<file path="src/rtl/audio_dsp_pkg.sv">
// Shared audio DSP types, Q-format constants and arithmetic helpers.
// The FIR equalizer uses this package, and the IIR filter can share it.
package audio_dsp_pkg;

    typedef logic signed [17:0] coef_t;    // Q2.16 coefficient
    typedef logic signed [15:0] sample_t;  // audio sample
    typedef logic signed [33:0] prod_t;    // coef * sample, exact
    typedef logic signed [34:0] acc_t;     // sum of two products, exact

    localparam int      COEF_FRAC  = 16;
    localparam sample_t SAMPLE_MAX = 16'sh7FFF;
    localparam sample_t SAMPLE_MIN = 16'sh8000;
    localparam acc_t    ROUND_HALF = 35'sd32768;

    // Full-precision signed product of a coefficient and a sample.
    function automatic prod_t mul_coef(input coef_t c, input sample_t x);
        return prod_t'(c) * prod_t'(x);
    endfunction

    // Sign-extend a sample into accumulator width for range comparisons.
    function automatic acc_t widen_sample(input sample_t s);
        return acc_t'(s);
    endfunction

endpackage

</file>
<file path="src/rtl/fir_eq_mod_if.sv">
// Sample-strobed stream bus of the FIR equalizer: input strobe, sample and
// counter clear toward the filter; result strobe, sample, clip flag and clip
// counter back from it.
interface fir_eq_mod_if
    import audio_dsp_pkg::*;
#(
    parameter int CNT_W = 16
);
    logic             valid_i;
    sample_t          data_i;
    logic             clear_i;
    logic             valid_o;
    sample_t          data_o;
    logic             sat_o;
    logic [CNT_W-1:0] sat_count_o;

    modport master (
        output valid_i, data_i, clear_i,
        input  valid_o, data_o, sat_o, sat_count_o
    );

    modport slave (
        input  valid_i, data_i, clear_i,
        output valid_o, data_o, sat_o, sat_count_o
    );
endinterface

</file>
<file path="src/rtl/round_sat_mod.sv">
// Combinational Q.16 -> integer conversion: round half-up, then clip to
// the 16-bit sample range and flag when clipping happened.
module round_sat_mod
    import audio_dsp_pkg::*;
(
    input  acc_t    sum_i,
    output sample_t data_o,
    output logic    sat_o
);
    acc_t biased_s;
    acc_t shifted_s;

    // The bias cannot overflow because the sum of two products stays far
    // below the accumulator range. Arithmetic shift keeps the sign, which
    // makes +half then floor equal to round half-up.
    always_comb begin
        biased_s  = sum_i + ROUND_HALF;
        shifted_s = biased_s >>> COEF_FRAC;
        data_o    = shifted_s[15:0];
        sat_o     = 1'b0;
        if (shifted_s > widen_sample(SAMPLE_MAX)) begin
            data_o = SAMPLE_MAX;
            sat_o  = 1'b1;
        end else if (shifted_s < widen_sample(SAMPLE_MIN)) begin
            data_o = SAMPLE_MIN;
            sat_o  = 1'b1;
        end else begin
            data_o = shifted_s[15:0];
            sat_o  = 1'b0;
        end
    end
endmodule

</file>
<file path="src/rtl/fir_eq_mod.sv">
// First-order FIR equalizer y[n] = c0*x[n] + c1*x[n-1] with a two-stage
// pipeline. Stage 1 forms both products on accepted samples only, so the
// history advances per sample and not per clock. Stage 2 rounds, clips and
// registers the result. A sticky saturating counter tracks clipped results.
module fir_eq_mod
    import audio_dsp_pkg::*;
#(
    parameter coef_t COEF_C0 = 18'sd65536,
    parameter coef_t COEF_C1 = 18'sd0,
    parameter int    CNT_W   = 16
)(
    input  logic          clk_i,
    input  logic          reset_i,
    fir_eq_mod_if.slave   bus
);
    localparam logic [CNT_W-1:0] CNT_MAX = {CNT_W{1'b1}};

    // Stage 1 state
    prod_t   p0_q, p0_d;
    prod_t   p1_q, p1_d;
    sample_t x_d_q, x_d_d;
    logic    v1_q, v1_d;

    // Stage 2 / output state
    logic             valid_q, valid_d;
    sample_t          data_q, data_d;
    logic             sat_q, sat_d;
    logic [CNT_W-1:0] cnt_q, cnt_d;

    acc_t    sum_s;
    sample_t rnd_data_s;
    logic    rnd_sat_s;

    // Stage 1: compute products and advance the delay line on accepted samples only.
    always_comb begin
        p0_d  = p0_q;
        p1_d  = p1_q;
        x_d_d = x_d_q;
        v1_d  = bus.valid_i;
        if (bus.valid_i) begin
            p0_d  = mul_coef(COEF_C0, bus.data_i);
            p1_d  = mul_coef(COEF_C1, x_d_q);
            x_d_d = bus.data_i;
        end else begin
            p0_d  = p0_q;
            p1_d  = p1_q;
            x_d_d = x_d_q;
        end
    end

    assign sum_s = acc_t'(p0_q) + acc_t'(p1_q);

    round_sat_mod u_round_sat (
        .sum_i  (sum_s),
        .data_o (rnd_data_s),
        .sat_o  (rnd_sat_s)
    );

    // Stage 2: present a new result when stage 1 held one, otherwise hold data and drop sat.
    always_comb begin
        valid_d = v1_q;
        data_d  = data_q;
        sat_d   = 1'b0;
        if (v1_q) begin
            data_d = rnd_data_s;
            sat_d  = rnd_sat_s;
        end else begin
            data_d = data_q;
            sat_d  = 1'b0;
        end
    end

    // Clip counter: counts each presented clipped result, sticks at all-ones, clear has priority.
    always_comb begin
        cnt_d = cnt_q;
        if (bus.clear_i) begin
            cnt_d = {CNT_W{1'b0}};
        end else if (valid_q && sat_q && (cnt_q != CNT_MAX)) begin
            cnt_d = cnt_q + CNT_W'(1);
        end else begin
            cnt_d = cnt_q;
        end
    end

    // Pipeline, delay line and counter registers; reset flushes in-flight samples.
    always_ff @(posedge clk_i or posedge reset_i) begin
        if (reset_i) begin
            p0_q    <= 34'sd0;
            p1_q    <= 34'sd0;
            x_d_q   <= 16'sd0;
            v1_q    <= 1'b0;
            valid_q <= 1'b0;
            data_q  <= 16'sd0;
            sat_q   <= 1'b0;
            cnt_q   <= {CNT_W{1'b0}};
        end else begin
            p0_q    <= p0_d;
            p1_q    <= p1_d;
            x_d_q   <= x_d_d;
            v1_q    <= v1_d;
            valid_q <= valid_d;
            data_q  <= data_d;
            sat_q   <= sat_d;
            cnt_q   <= cnt_d;
        end
    end

    assign bus.valid_o     = valid_q;
    assign bus.data_o      = data_q;
    assign bus.sat_o       = sat_q;
    assign bus.sat_count_o = cnt_q;
endmodule

</file>
<file path="src/flat_wrapper.sv">
// flat-port wrapper written by rule: the top's interface ports become plain ports
module fir_eq_mod_flat import audio_dsp_pkg::*;
#(
    parameter coef_t COEF_C0 = 18'sd65536,
    parameter coef_t COEF_C1 = 18'sd0,
    parameter int    CNT_W   = 16
)
  (clk_i, reset_i, bus_valid_i, bus_data_i, bus_clear_i, bus_valid_o, bus_data_o, bus_sat_o, bus_sat_count_o);
  fir_eq_mod_if #(.CNT_W(CNT_W)) bus_i ();
  input  logic clk_i;
  input  logic reset_i;
  input wire logic [$bits(bus_i.valid_i)-1:0] bus_valid_i;
  input wire logic [$bits(bus_i.data_i)-1:0] bus_data_i;
  input wire logic [$bits(bus_i.clear_i)-1:0] bus_clear_i;
  output wire logic [$bits(bus_i.valid_o)-1:0] bus_valid_o;
  output wire logic [$bits(bus_i.data_o)-1:0] bus_data_o;
  output wire logic [$bits(bus_i.sat_o)-1:0] bus_sat_o;
  output wire logic [$bits(bus_i.sat_count_o)-1:0] bus_sat_count_o;
  assign bus_i.valid_i = bus_valid_i;
  assign bus_i.data_i = bus_data_i;
  assign bus_i.clear_i = bus_clear_i;
  assign bus_valid_o = bus_i.valid_o;
  assign bus_data_o = bus_i.data_o;
  assign bus_sat_o = bus_i.sat_o;
  assign bus_sat_count_o = bus_i.sat_count_o;
  fir_eq_mod #(.COEF_C0(COEF_C0), .COEF_C1(COEF_C1), .CNT_W(CNT_W)) u_core (.clk_i(clk_i), .reset_i(reset_i), .bus(bus_i));
endmodule
</file>
<file path="config.mk">
export PLATFORM = ihp-sg13g2
export DESIGN_NAME = fir_eq_mod_flat
export DESIGN_NICKNAME = d
export VERILOG_FILES = /design/src/rtl/audio_dsp_pkg.sv /design/src/rtl/fir_eq_mod_if.sv /design/src/rtl/round_sat_mod.sv /design/src/rtl/fir_eq_mod.sv /design/src/flat_wrapper.sv
export SDC_FILE = /design/constraint.sdc
export NUM_CORES = 1
export LEC_CHECK = 0
export BUFFER_PORTS_ARGS = -buffer_cell sg13g2_buf_2
export CAP_MARGIN = 20
export CORE_MARGIN = 20
export CORE_UTILIZATION = 48
export CTS_CLUSTER_DIAMETER = 120
export CTS_CLUSTER_SIZE = 5
export DETAILED_ROUTE_END_ITERATION = 12
export GPL_TIMING_DRIVEN = 0
export MAX_ROUTING_LAYER = Metal4
export PLACE_DENSITY = 0.77
export SYNTH_ARGS = -nofsm -noshare
export SYNTH_HDL_FRONTEND = slang
export SYNTH_SLANG_ARGS = --single-unit
</file>
<file path="constraint.sdc">
create_clock -name clk_i -period 3.3 [get_ports clk_i]
set_input_delay 0 -clock clk_i [delete_from_list [all_inputs] [get_ports clk_i]]
set_output_delay 0 -clock clk_i [all_outputs]
set_load 0.01 [all_outputs]
</file>
==> metrics.txt, run 1 <==
# TYPE chip_impl_metric gauge
chip_impl_info{name="rr_endpoint",value="u_core.bus.data_o[0]"} 1
chip_impl_metric{name="mean_routed_wirelength_per_cell",unit="um"} 28.1
chip_impl_info{name="tritoncts",value="built"} 1
chip_impl_metric{name="ioPinCount",unit=""} 54
chip_impl_info{name="critPathLaunchType",value="register"} 1
chip_impl_info{name="run_status",value="completed"} 1
chip_impl_metric{name="area_fraction_in_compound_gates_after_synthesis",unit="%"} 0
chip_impl_metric{name="path_max_fanout",unit=""} 8
chip_impl_metric{name="r2r_setup_slack",unit="ns"} 2.38
chip_impl_metric{name="die_h",unit="um"} 124
chip_impl_info{name="grt_setup_unrepaired",value="no"} 1
chip_impl_metric{name="maximum_number_of_pins_on_one_net_before_global_route_repair",unit=""} 9
chip_impl_info{name="critical_path_class",value="reg2reg"} 1
chip_impl_info{name="end_kind",value="register"} 1
chip_impl_metric{name="num_vias",unit=""} 1099
chip_impl_metric{name="synthesized_flop_and_latch_total",unit=""} 50
chip_impl_metric{name="worst_max_slew_margin_expressed_relative_to_the_limit",unit="%"} 90.6
chip_impl_info{name="cts-root-buf",value="sg13g2_buf_4"} 1
chip_impl_metric{name="timing.final.max_slew_violations",unit=""} 0
chip_impl_metric{name="io_buffers",unit=""} 52
chip_impl_metric{name="place.detailed.instances",unit=""} 170
chip_impl_metric{name="design_power_total",unit="mW"} 1.23
chip_impl_metric{name="synth_nets",unit=""} 126
chip_impl_metric{name="fmax",unit="MHz"} 1080
chip_impl_metric{name="drtPass1Iterations",unit=""} 4
chip_impl_metric{name="power.ir.vdd_worst",unit="mV"} 1.65
chip_impl_metric{name="synth_simple_gate_area_share",unit="%"} 4.26
chip_impl_info{name="synth_largest_area_cell",value="sg13g2_dfrbpq_1"} 1
chip_impl_metric{name="die_width",unit="um"} 124
chip_impl_metric{name="post-route-util",unit="%"} 66.3
chip_impl_metric{name="wire_length_of_the_first_global_routing_pass",unit="mm"} 8.60
chip_impl_metric{name="globalRouteOverflowTotal",unit=""} 0
chip_impl_metric{name="number_of_hold_buffers_added_after_cts",unit=""} 18
chip_impl_metric{name="number_of_antenna_violations_at_the_first_check_in_global_routing",unit=""} 0
chip_impl_metric{name="fin_setup_tns",unit="ns"} 0
chip_impl_metric{name="placedInstanceArea",unit="sq um"} 3970
chip_impl_metric{name="clk-insertion-delay-late",unit="ns"} 0.23
chip_impl_metric{name="cts_resized",unit=""} 0
chip_impl_metric{name="worst-r2r-cell-count",unit=""} 4
chip_impl_metric{name="drive_gt1_share",unit="%"} 38.4
chip_impl_metric{name="detail_route.vias_per_cell",unit=""} 5.41
chip_impl_info{name="crit_start",value="u_core.v1_q"} 1
chip_impl_metric{name="post_synth_mux_area_share",unit="%"} 17.7
chip_impl_metric{name="clock_skew",unit="ns"} 0.00353
chip_impl_info{name="synth_top_cells_by_area",value="sg13g2_dfrbpq_1 72%, sg13g2_mux2_1 11%, sg13g2_mux2_2 7.0%, sg13g2_buf_16 5.3%, sg13g2_nor2b_1 4.3%"} 1
chip_impl_metric{name="slew_worst_pin",unit="ns"} 0.235
chip_impl_metric{name="setup_ws",unit="ns"} 2.38
chip_impl_metric{name="critPathRequiredTime",unit="ns"} 3.42
chip_impl_metric{name="powerDensity",unit="nW/um^2"} 278
chip_impl_metric{name="post_synth_xor_area_fraction",unit="%"} 0
chip_impl_metric{name="synthesis.area_per_instance",unit="sq um"} 32.1
chip_impl_metric{name="maxCapViolations",unit=""} 0
chip_impl_metric{name="place_congestion",unit=""} 0.675
chip_impl_info{name="top_usage_layer",value="Metal2"} 1
chip_impl_metric{name="wl",unit="mm"} 5.71
chip_impl_metric{name="die_area",unit="sq um"} 15400
chip_impl_metric{name="antenna_cells",unit=""} 0
chip_impl_metric{name="synth_area",unit="sq um"} 3410
chip_impl_metric{name="synth.yosys.seq_area_share",unit="%"} 71.9
chip_impl_metric{name="grt_use_metal2",unit="%"} 12.4
chip_impl_metric{name="timing.hold.ws",unit="ns"} 0.210
chip_impl_metric{name="place_ws",unit="ns"} 2.35
chip_impl_metric{name="report.final.setup_viol",unit=""} 0
chip_impl_info{name="holdCritPathClass",value="in2async"} 1
chip_impl_metric{name="critical_path_arrival",unit="ns"} 1.04
chip_impl_metric{name="grt_pass1_vias",unit=""} 1308
chip_impl_metric{name="cts_buffers",unit=""} 9
chip_impl_metric{name="core-area",unit="sq um"} 6670
chip_impl_metric{name="hold_viol",unit=""} 0
chip_impl_metric{name="floorplan.initialDensity",unit="%"} 51.1
chip_impl_metric{name="detail_route.drc_violations",unit=""} 0
chip_impl_metric{name="synth_top_area_share",unit="%"} 71.9
chip_impl_metric{name="clkTransAtPathRegs",unit="ns"} 0.05
chip_impl_info{name="combinational_family_with_the_most_area_after_synthesis",value="multiplexers"} 1
chip_impl_metric{name="metal3_wirelength",unit="mm"} 2.77
chip_impl_metric{name="num_tap_cells",unit=""} 0
chip_impl_info{name="setup.worst_path.end",value="u_core.bus.data_o[0]"} 1
chip_impl_metric{name="globalRouteTotalUtil",unit="%"} 7.22
chip_impl_metric{name="post_synth_inst_count",unit=""} 106
chip_impl_metric{name="layout_area_growth_over_synthesis",unit="%"} 29.8
chip_impl_metric{name="postRouteAntennaNets",unit=""} 0
chip_impl_metric{name="post-dp-hpwl",unit="mm"} 4.29
chip_impl_metric{name="yosys.cell_types.count",unit=""} 9
chip_impl_metric{name="clock_sinks",unit=""} 50
chip_impl_metric{name="dr_wl_metal4",unit="um"} 13
chip_impl_metric{name="number_of_rows_in_the_core_area",unit=""} 21
chip_impl_metric{name="fin_cells",unit=""} 203
chip_impl_metric{name="clockBufferDepth",unit=""} 2
chip_impl_metric{name="synth_warnings",unit=""} 1
chip_impl_metric{name="total_leakage_power",unit="nW"} 181
chip_impl_metric{name="layout.nets",unit=""} 219
chip_impl_metric{name="wl_metal2",unit="mm"} 2.92
chip_impl_metric{name="globalRoutemetal4Util",unit="%"} 0
chip_impl_info{name="rr_startpoint",value="u_core.v1_q"} 1
chip_impl_metric{name="fin_crit",unit="ns"} 0.924
chip_impl_metric{name="drt_iter0_drc",unit=""} 43
chip_impl_metric{name="layout.cell_area.non_filler",unit="sq um"} 4420
chip_impl_metric{name="use_metal3",unit="%"} 8.77
chip_impl_metric{name="cts_setup_buffers",unit=""} 0
chip_impl_metric{name="fin_crit_sh",unit="%"} 28.0
chip_impl_metric{name="drv_fanout",unit=""} 0
chip_impl_metric{name="cts_max_level",unit=""} 3
[sequential cells by signal, indices dropped and copies added (netlist names)]
signal	cells
u_core.bus.sat_count_o	16
u_core.v1_q	1
u_core.bus.valid_o	1
u_core.bus.data_o	16
u_core.p0_q	16
[worst max-delay path, cell delays in order (launching register included)]
cell and delay (ns):
sg13g2_dfrbpq_1 0.23, sg13g2_buf_16 0.10, sg13g2_buf_16 0.07, sg13g2_buf_1 0.20, sg13g2_mux2_1 0.21
[layout make-up]
| cell class | count | area (sq um) |
|---|---|---|
| Fill cell | 292 | 2240 |
| Buffer | 6 | 198 |
| Sequential cell | 50 | 2450 |
| Timing Repair Buffer | 82 | 853 |
| Inverter | 1 | 5.44 |
| Tie cell | 1 | 7.26 |
| Clock buffer | 9 | 131 |
| Multi-Input combinational cell | 48 | 748 |
| Clock inverter | 6 | 32.7 |
[Yosys cell counts]
cell type	n
sg13g2_dfrbpq_1	50
sg13g2_buf_2	1
sg13g2_inv_1	1
sg13g2_mux2_2	12
sg13g2_mux2_1	20
sg13g2_tielo	1
sg13g2_buf_1	1
sg13g2_nor2b_1	16
sg13g2_buf_16	4
[power by group]
part	internal (mW)	switching [mW]	total, mW
Combinational	0.0730	0.0393	0.112
Sequential	0.864	0.0158	0.880
Clock	0.106	0.131	0.237
Total	1.04	0.186	1.23
[placed cells by master (no fill, tap or decap), drive strengths merged]
cell,count
buf,79
dfrbpq,50
mux2,32
dlygate4sd3,18
nor2b,16
inv,7
tielo,1
[logic make-up (layout without fill, tap and decap cells)]
| family | Yosys count | in the layout |
|---|---|---|
| and+or+nand+nor | 16 | 16 |
| DFF | 50 | 50 |
| other | 1 | 1 |
| muxes | 32 | 32 |
| buffers and inverters | 7 | 104 |
[worst min path at each step]
stage | endpoint | cells after the start
after global placement | u_core.v1_q | 1
after CTS | u_core.p0_q[26] | 4
after detailed placement | u_core.v1_q | 1
final | u_core.p0_q[29] | 4
after floorplan | u_core.v1_q | 0
after global routing | u_core.p0_q[26] | 4
[routing by layer]
metal   part of all wire (%)  up-vias
Metal5                     0        -
Metal4                  0.23        0
Metal3                    49        4
Metal2                    51      512
Metal1                     -      583
(Power assumes the default switching activity.)
==> run 2, diff against run 1 <==
- CORE_UTILIZATION: 48 -> 46
- clock period: 3.3 -> 0.8 ns (I/O delays scaled with it)
==> metrics.txt, run 2 (same netlist as run 1, synthesis figures left out) <==
# TYPE chip_impl_metric gauge
chip_impl_metric{name="layout.nets",unit=""} 219
chip_impl_info{name="rr_endpoint",value="u_core.bus.data_o[9]"} 1
chip_impl_info{name="holdCritPathClass",value="in2reg"} 1
chip_impl_metric{name="fin_cells",unit=""} 203
chip_impl_metric{name="grt_pass1_vias",unit=""} 1213
chip_impl_metric{name="postRouteAntennaNets",unit=""} 0
chip_impl_metric{name="dr_wl_metal4",unit="um"} 25
chip_impl_info{name="mostFrequentLayoutCells",value="53 x sg13g2_buf_2, 49 x sg13g2_dfrbpq_1, 20 x sg13g2_mux2_1"} 1
chip_impl_metric{name="worst_max_slew_margin_expressed_relative_to_the_limit",unit="%"} 90.8
chip_impl_metric{name="cts_max_level",unit=""} 3
chip_impl_metric{name="critPathBufInv",unit=""} 3
chip_impl_metric{name="powerDensity",unit="nW/um^2"} 1140
chip_impl_metric{name="drive_gt1_share",unit="%"} 39.9
chip_impl_metric{name="clock_skew",unit="ns"} 0.00250
chip_impl_info{name="timing.critical_path.cells",value="buf_16 > buf_16 > buf_8 > mux2_1"} 1
chip_impl_metric{name="number_of_rows_in_the_core_area",unit=""} 22
chip_impl_metric{name="wl_metal2",unit="mm"} 3.21
chip_impl_info{name="critical_path_class",value="reg2reg"} 1
chip_impl_metric{name="globalRouteTotalUtil",unit="%"} 7.24
chip_impl_metric{name="cts_buffers",unit=""} 9
chip_impl_metric{name="critPathRequiredTime",unit="ns"} 0.91
chip_impl_metric{name="drtPass1Iterations",unit=""} 5
chip_impl_metric{name="detail_route.drc_violations",unit=""} 0
chip_impl_metric{name="hold_viol",unit=""} 0
chip_impl_metric{name="core-area",unit="sq um"} 7110
chip_impl_metric{name="floorplan.initialDensity",unit="%"} 48.0
chip_impl_metric{name="die_width",unit="um"} 126
chip_impl_metric{name="fmax",unit="MHz"} 1380
chip_impl_info{name="end_kind",value="register"} 1
chip_impl_metric{name="path_max_fanout",unit=""} 8
chip_impl_metric{name="crit_path_max_incr_delay",unit="ns"} 0.21
chip_impl_info{name="layout_commonest_cell",value="sg13g2_buf_2"} 1
chip_impl_metric{name="number_of_antenna_violations_at_the_first_check_in_global_routing",unit=""} 0
chip_impl_metric{name="wl",unit="mm"} 5.68
chip_impl_info{name="hp-start",value="bus_valid_i"} 1
chip_impl_metric{name="num_vias",unit=""} 1057
chip_impl_metric{name="metal3_wirelength",unit="mm"} 2.45
chip_impl_metric{name="globalRouteOverflowTotal",unit=""} 0
chip_impl_metric{name="detail_route.vias_per_cell",unit=""} 5.21
chip_impl_metric{name="slew_worst_pin",unit="ns"} 0.230
chip_impl_metric{name="power.ir.vdd_worst",unit="mV"} 5.99
chip_impl_info{name="grt_setup_unrepaired",value="no"} 1
chip_impl_metric{name="num_tap_cells",unit=""} 0
chip_impl_info{name="timing.critical_path.max_delay_family",value="buffers and inverters"} 1
chip_impl_metric{name="wire_length_of_the_first_global_routing_pass",unit="mm"} 8.71
chip_impl_metric{name="io_buffers",unit=""} 52
chip_impl_metric{name="drt_iter0_drc",unit=""} 27
chip_impl_metric{name="total_leakage_power",unit="nW"} 205
chip_impl_metric{name="r2r_setup_slack",unit="ns"} 0.07
chip_impl_metric{name="antenna_cells",unit=""} 0
chip_impl_metric{name="timing.hold.ws",unit="ns"} 0.0953
chip_impl_metric{name="fin_crit",unit="ns"} 0.726
chip_impl_metric{name="die_h",unit="um"} 126
chip_impl_metric{name="clock_sinks",unit=""} 50
chip_impl_metric{name="drv_fanout",unit=""} 0
chip_impl_metric{name="layout_area_growth_over_synthesis",unit="%"} 30.4
chip_impl_metric{name="timing.final.max_slew_violations",unit=""} 0
chip_impl_metric{name="die_area",unit="sq um"} 15900
chip_impl_info{name="rr_startpoint",value="u_core.v1_q"} 1
chip_impl_metric{name="clkTransAtPathRegs",unit="ns"} 0.05
chip_impl_metric{name="place.detailed.instances",unit=""} 170
chip_impl_metric{name="clockBufferDepth",unit=""} 2
chip_impl_metric{name="worst-r2r-cell-count",unit=""} 4
chip_impl_metric{name="whs_path_depth",unit=""} 3
chip_impl_metric{name="critical_path_arrival",unit="ns"} 0.83
chip_impl_info{name="path_common_cell",value="sg13g2_buf_16"} 1
chip_impl_metric{name="post-dp-hpwl",unit="mm"} 4.39
chip_impl_info{name="crit_path_top_delay_cell",value="sg13g2_dfrbpq_2"} 1
chip_impl_metric{name="report.final.setup_viol",unit=""} 0
chip_impl_metric{name="maxCapViolations",unit=""} 0
chip_impl_metric{name="ioPinCount",unit=""} 54
chip_impl_metric{name="mean_routed_wirelength_per_cell",unit="um"} 28.0
chip_impl_info{name="critPathLaunchType",value="register"} 1
chip_impl_info{name="run_status",value="completed"} 1
chip_impl_metric{name="clk-insertion-delay-late",unit="ns"} 0.22
chip_impl_info{name="worstHoldEndpoint",value="u_core.p0_q[29]"} 1
chip_impl_metric{name="maximum_number_of_pins_on_one_net_before_global_route_repair",unit=""} 9
chip_impl_metric{name="fin_crit_sh",unit="%"} 90.7
chip_impl_metric{name="place_congestion",unit=""} 0.651
chip_impl_info{name="cts-root-buf",value="sg13g2_buf_4"} 1
chip_impl_info{name="tritoncts",value="built"} 1
==> run 2: cell types whose count changed in the layout (fill, tap and decap cells not counted) <==
cell / previous run / this run
sg13g2_dfrbpq_1: 50 / 49
sg13g2_dfrbpq_2: 0 / 1
sg13g2_buf_8: 0 / 1
sg13g2_inv_2: 0 / 1
sg13g2_inv_1: 7 / 6
sg13g2_buf_1: 13 / 12
==> run 2: power by group <==
group / total [mW] / switching, mW / internal [mW]
registers: 3.63 / 0.0673 / 3.57
logic: 0.469 / 0.164 / 0.305
clock network: 0.956 / 0.519 / 0.437
==> run 2: metal layers <==
metal | share of wire (%) | GRT usage [%] | vias to the layer above
Metal1 | - | - | 590
Metal5 | 0 | - | -
Metal2 | 56 | 13.5 | 464
Metal3 | 43 | 7.95 | 3
Metal4 | 0.44 | 0 | 0
==> run 2: repair_timing <==
action	in CTS	in global routing
setup buffers	0	0
hold buffers	18	0
gates resized for setup	3	1
setup endpoints to repair	8	1
endpoints found under the hold margin	23	0
==> run 2: worst register-to-register path, stage by stage (launching register included) <==
cell and delay (ns):
sg13g2_dfrbpq_2 0.21, sg13g2_buf_16 0.09, sg13g2_buf_16 0.07, sg13g2_buf_8 0.08, sg13g2_mux2_1 0.16
==> run 2: final cells by class <==
cell class,count,area [sq um]
clock buffer,9,131
multi-input combinational,48,748
clock inverter,6,32.7
inverter,1,7.26
sequential,50,2450
fill,331,2660
timing repair buffer,82,869
tie,1,7.26
buffer,6,198
==> run 2: per-stage QoR <==
| step | cell area, sq um | setup slack [ns] | util [%] | setup TNS (ns) | power [mW] |
|---|---|---|---|---|---|
| 2_1_floorplan | 3410 | 0.163 | - | 0 | 3.90 |
| 3_3_place_gp | 3880 | -0.0125 | 54.6 | -0.180 | 4.06 |
| 3_5_place_dp | 3970 | -0.140 | 55.8 | -1.08 | 4.09 |
| 4_1_cts | 4430 | 0.0202 | 62.4 | 0 | 5.10 |
| 5_1_grt | 4440 | 0.0452 | 62.5 | 0 | 5.23 |
| 6_report | 4440 | 0.0743 | 62.5 | 0 | 5.06 |
==> run 2: how the worst max path moves through the flow <==
stage                           endpoint         from  depth (start not counted)
finish              u_core.bus.data_o[9]  u_core.v1_q                          4
global route        u_core.bus.data_o[9]  u_core.v1_q                          4
CTS                 u_core.bus.data_o[0]  u_core.v1_q                          4
detailed placement  u_core.bus.data_o[0]  u_core.v1_q                          4
global placement         u_core.p0_q[24]      reset_i                          2
floorplan           u_core.bus.data_o[0]      reset_i                          1
==> run 3, diff against run 2 <==
- CELL_PAD_IN_SITES_DETAIL_PLACEMENT: default -> 1
- CELL_PAD_IN_SITES_GLOBAL_PLACEMENT: default -> 1
- CORE_UTILIZATION: 46 -> 40
- CTS_CLUSTER_SIZE: 5 -> 6
- PLACE_DENSITY: 0.77 -> 0.78
==> metrics.txt, run 3 (same netlist as run 1, synthesis figures left out) <==
# TYPE chip_impl_metric gauge
chip_impl_metric{name="power.net_switching",unit="mW"} 0.779
chip_impl_metric{name="fmax",unit="MHz"} 1390
chip_impl_metric{name="report.final.setup_viol",unit=""} 0
chip_impl_metric{name="fin_crit",unit="ns"} 0.718
chip_impl_metric{name="maximum_number_of_pins_on_one_net_before_global_route_repair",unit=""} 9
chip_impl_metric{name="wire_length_of_the_first_global_routing_pass",unit="mm"} 9.58
chip_impl_metric{name="critPathRequiredTime",unit="ns"} 0.90
chip_impl_metric{name="dr_wl_metal4",unit="um"} 69
chip_impl_metric{name="total_leakage_power",unit="nW"} 241
chip_impl_metric{name="layout.cell_area.non_filler",unit="sq um"} 4440
chip_impl_metric{name="die_width",unit="um"} 132
chip_impl_info{name="critical_path_class",value="in2reg"} 1
chip_impl_metric{name="whs_path_depth",unit=""} 3
chip_impl_metric{name="detail_route.vias_per_cell",unit=""} 5.40
chip_impl_metric{name="clkTransAtPathRegs",unit="ns"} 0.05
chip_impl_metric{name="place_congestion",unit=""} 0.669
chip_impl_metric{name="grt_pass1_vias",unit=""} 1317
chip_impl_metric{name="timing.hold.ws",unit="ns"} 0.0932
chip_impl_metric{name="placedInstanceArea",unit="sq um"} 3970
chip_impl_metric{name="worst-r2r-cell-count",unit=""} 4
chip_impl_info{name="hp-start",value="bus_valid_i"} 1
chip_impl_metric{name="drt_iter0_drc",unit=""} 20
chip_impl_metric{name="powerDensity",unit="nW/um^2"} 1150
chip_impl_info{name="holdCritPathClass",value="in2reg"} 1
chip_impl_metric{name="clk-insertion-delay-late",unit="ns"} 0.23
chip_impl_metric{name="layout.nets",unit=""} 219
chip_impl_info{name="layout_commonest_cell",value="sg13g2_buf_2"} 1
chip_impl_metric{name="num_tap_cells",unit=""} 0
chip_impl_metric{name="metal3_wirelength",unit="mm"} 2.85
chip_impl_metric{name="critical_path_arrival",unit="ns"} 0.81
chip_impl_metric{name="path_max_fanout",unit=""} 8
chip_impl_metric{name="number_of_antenna_violations_at_the_first_check_in_global_routing",unit=""} 0
chip_impl_metric{name="hold_viol",unit=""} 0
chip_impl_metric{name="drv_fanout",unit=""} 0
chip_impl_info{name="end_kind",value="register"} 1
chip_impl_metric{name="number_of_rows_in_the_core_area",unit=""} 23
chip_impl_metric{name="cts_setup_buffers",unit=""} 0
chip_impl_metric{name="detail_route.drc_violations",unit=""} 0
chip_impl_info{name="run_status",value="completed"} 1
chip_impl_metric{name="drtPass1Iterations",unit=""} 4
chip_impl_metric{name="io_buffers",unit=""} 52
chip_impl_metric{name="fin_cells",unit=""} 203
chip_impl_metric{name="r2r_setup_slack",unit="ns"} 0.09
chip_impl_metric{name="cts_buffers",unit=""} 9
chip_impl_metric{name="slew_worst_pin",unit="ns"} 0.236
chip_impl_metric{name="die_area",unit="sq um"} 17500
chip_impl_metric{name="maxCapViolations",unit=""} 0
chip_impl_metric{name="nFillCells",unit=""} 452
chip_impl_metric{name="ioPinCount",unit=""} 54
chip_impl_metric{name="die_h",unit="um"} 132
chip_impl_info{name="grt_setup_unrepaired",value="no"} 1
chip_impl_metric{name="switching_share",unit="%"} 15.3
chip_impl_info{name="tritoncts",value="built"} 1
chip_impl_metric{name="clock_skew",unit="ns"} 0.00278
chip_impl_metric{name="worst_max_slew_margin_expressed_relative_to_the_limit",unit="%"} 90.6
chip_impl_metric{name="power.share.clock",unit="%"} 19.2
chip_impl_metric{name="power.sequential.fraction",unit="%"} 71.5
chip_impl_metric{name="clock_sinks",unit=""} 50
chip_impl_metric{name="comb_power_share",unit="%"} 9.3
chip_impl_info{name="cts-root-buf",value="sg13g2_buf_4"} 1
chip_impl_metric{name="power.ir.vdd_worst",unit="mV"} 6.76
chip_impl_metric{name="cts_max_level",unit=""} 3
chip_impl_metric{name="post-dp-hpwl",unit="mm"} 4.84
chip_impl_info{name="critPathLaunchType",value="input port"} 1
chip_impl_metric{name="fin_crit_sh",unit="%"} 89.7
chip_impl_metric{name="timing.final.max_slew_violations",unit=""} 0
chip_impl_info{name="worstHoldEndpoint",value="u_core.p0_q[25]"} 1
chip_impl_metric{name="globalRouteOverflowTotal",unit=""} 0
chip_impl_metric{name="floorplan.initialDensity",unit="%"} 42.7
chip_impl_metric{name="num_vias",unit=""} 1097
chip_impl_info{name="mostFrequentLayoutCells",value="53 x sg13g2_buf_2, 49 x sg13g2_dfrbpq_1, 20 x sg13g2_mux2_1"} 1
chip_impl_metric{name="postRouteAntennaNets",unit=""} 0
chip_impl_info{name="rr_startpoint",value="u_core.v1_q"} 1
chip_impl_info{name="rr_endpoint",value="u_core.bus.data_o[4]"} 1
chip_impl_metric{name="mean_routed_wirelength_per_cell",unit="um"} 30.9
chip_impl_metric{name="globalRouteTotalUtil",unit="%"} 7.22
chip_impl_metric{name="antenna_cells",unit=""} 0
chip_impl_metric{name="design_power_total",unit="mW"} 5.09
chip_impl_metric{name="wl",unit="mm"} 6.27
chip_impl_metric{name="drive_gt1_share",unit="%"} 39.9
chip_impl_metric{name="cellInternalPower",unit="mW"} 4.31
chip_impl_metric{name="clockBufferDepth",unit=""} 2
chip_impl_metric{name="post-route-util",unit="%"} 55.7
chip_impl_metric{name="layout_area_growth_over_synthesis",unit="%"} 30.4
chip_impl_metric{name="core-area",unit="sq um"} 7970
chip_impl_metric{name="place.detailed.instances",unit=""} 170
chip_impl_metric{name="wl_metal2",unit="mm"} 3.35
## run 3: cell counts in the layout (fill, tap and decap cells not counted)
No cell type changed its count.
## run 3: repair_timing
action                                  in CTS  in global routing
endpoints found under the setup margin       8                  1
hold buffers                                18                  0
gates resized for setup                      3                  1
endpoints found under the hold margin       23                  0
## run 3: stage by stage
step,setup slack (ns),TNS (ns)
6_report,0.0824,0
5_1_grt,0.0526,0
4_1_cts,0.0247,0
3_5_place_dp,-0.141,-1.04
3_3_place_gp,-0.0219,-0.801
2_1_floorplan,0.163,0
## run 3: critical path, stage by stage
cell and delay (ns):
sg13g2_dlygate4sd3_1 0.36, sg13g2_buf_2 0.11, sg13g2_buf_2 0.09, sg13g2_buf_1 0.14
sg13g2_nor2b_1 0.11
## run 3: how the worst max path moves through the flow
stage / start / cells past startpoint / to
2_1_floorplan: reset_i / 1 / u_core.bus.data_o[0]
3_3_place_gp: reset_i / 2 / u_core.v1_q
3_5_place_dp: u_core.v1_q / 4 / u_core.bus.data_o[3]
4_1_cts: u_core.v1_q / 4 / u_core.bus.data_o[4]
5_1_grt: bus_clear_i / 5 / u_core.bus.sat_count_o[6]
6_report: bus_clear_i / 5 / u_core.bus.sat_count_o[6]
## run 3: routing by layer
metal	share of wire, %	track usage, %
Metal4	1.1	0
Metal3	45	8.19
Metal5	0	-
Metal2	53	13.1
## run 3: layout make-up
type | instances | area (sq um) | share of cell area, %
tie cells | 1 | 7.26 | 0.163
multi-input cells | 48 | 748 | 16.8
repair buffers | 82 | 869 | 19.6
plain buffers | 6 | 198 | 4.45
flip-flops and latches | 50 | 2450 | 55.2
inverters | 1 | 7.26 | 0.163
clock inverters | 6 | 32.7 | 0.735
clock buffers | 9 | 131 | 2.94
## run 3: power groups by stage
stage	combinational, mW	sequential, mW	clock (mW)
after global routing	0.510	3.65	1.11
after floorplan	0.219	3.68	0
after CTS	0.482	3.64	1.02
final	0.475	3.64	0.976
after global placement	0.398	3.67	0
after detailed placement	0.426	3.68	0
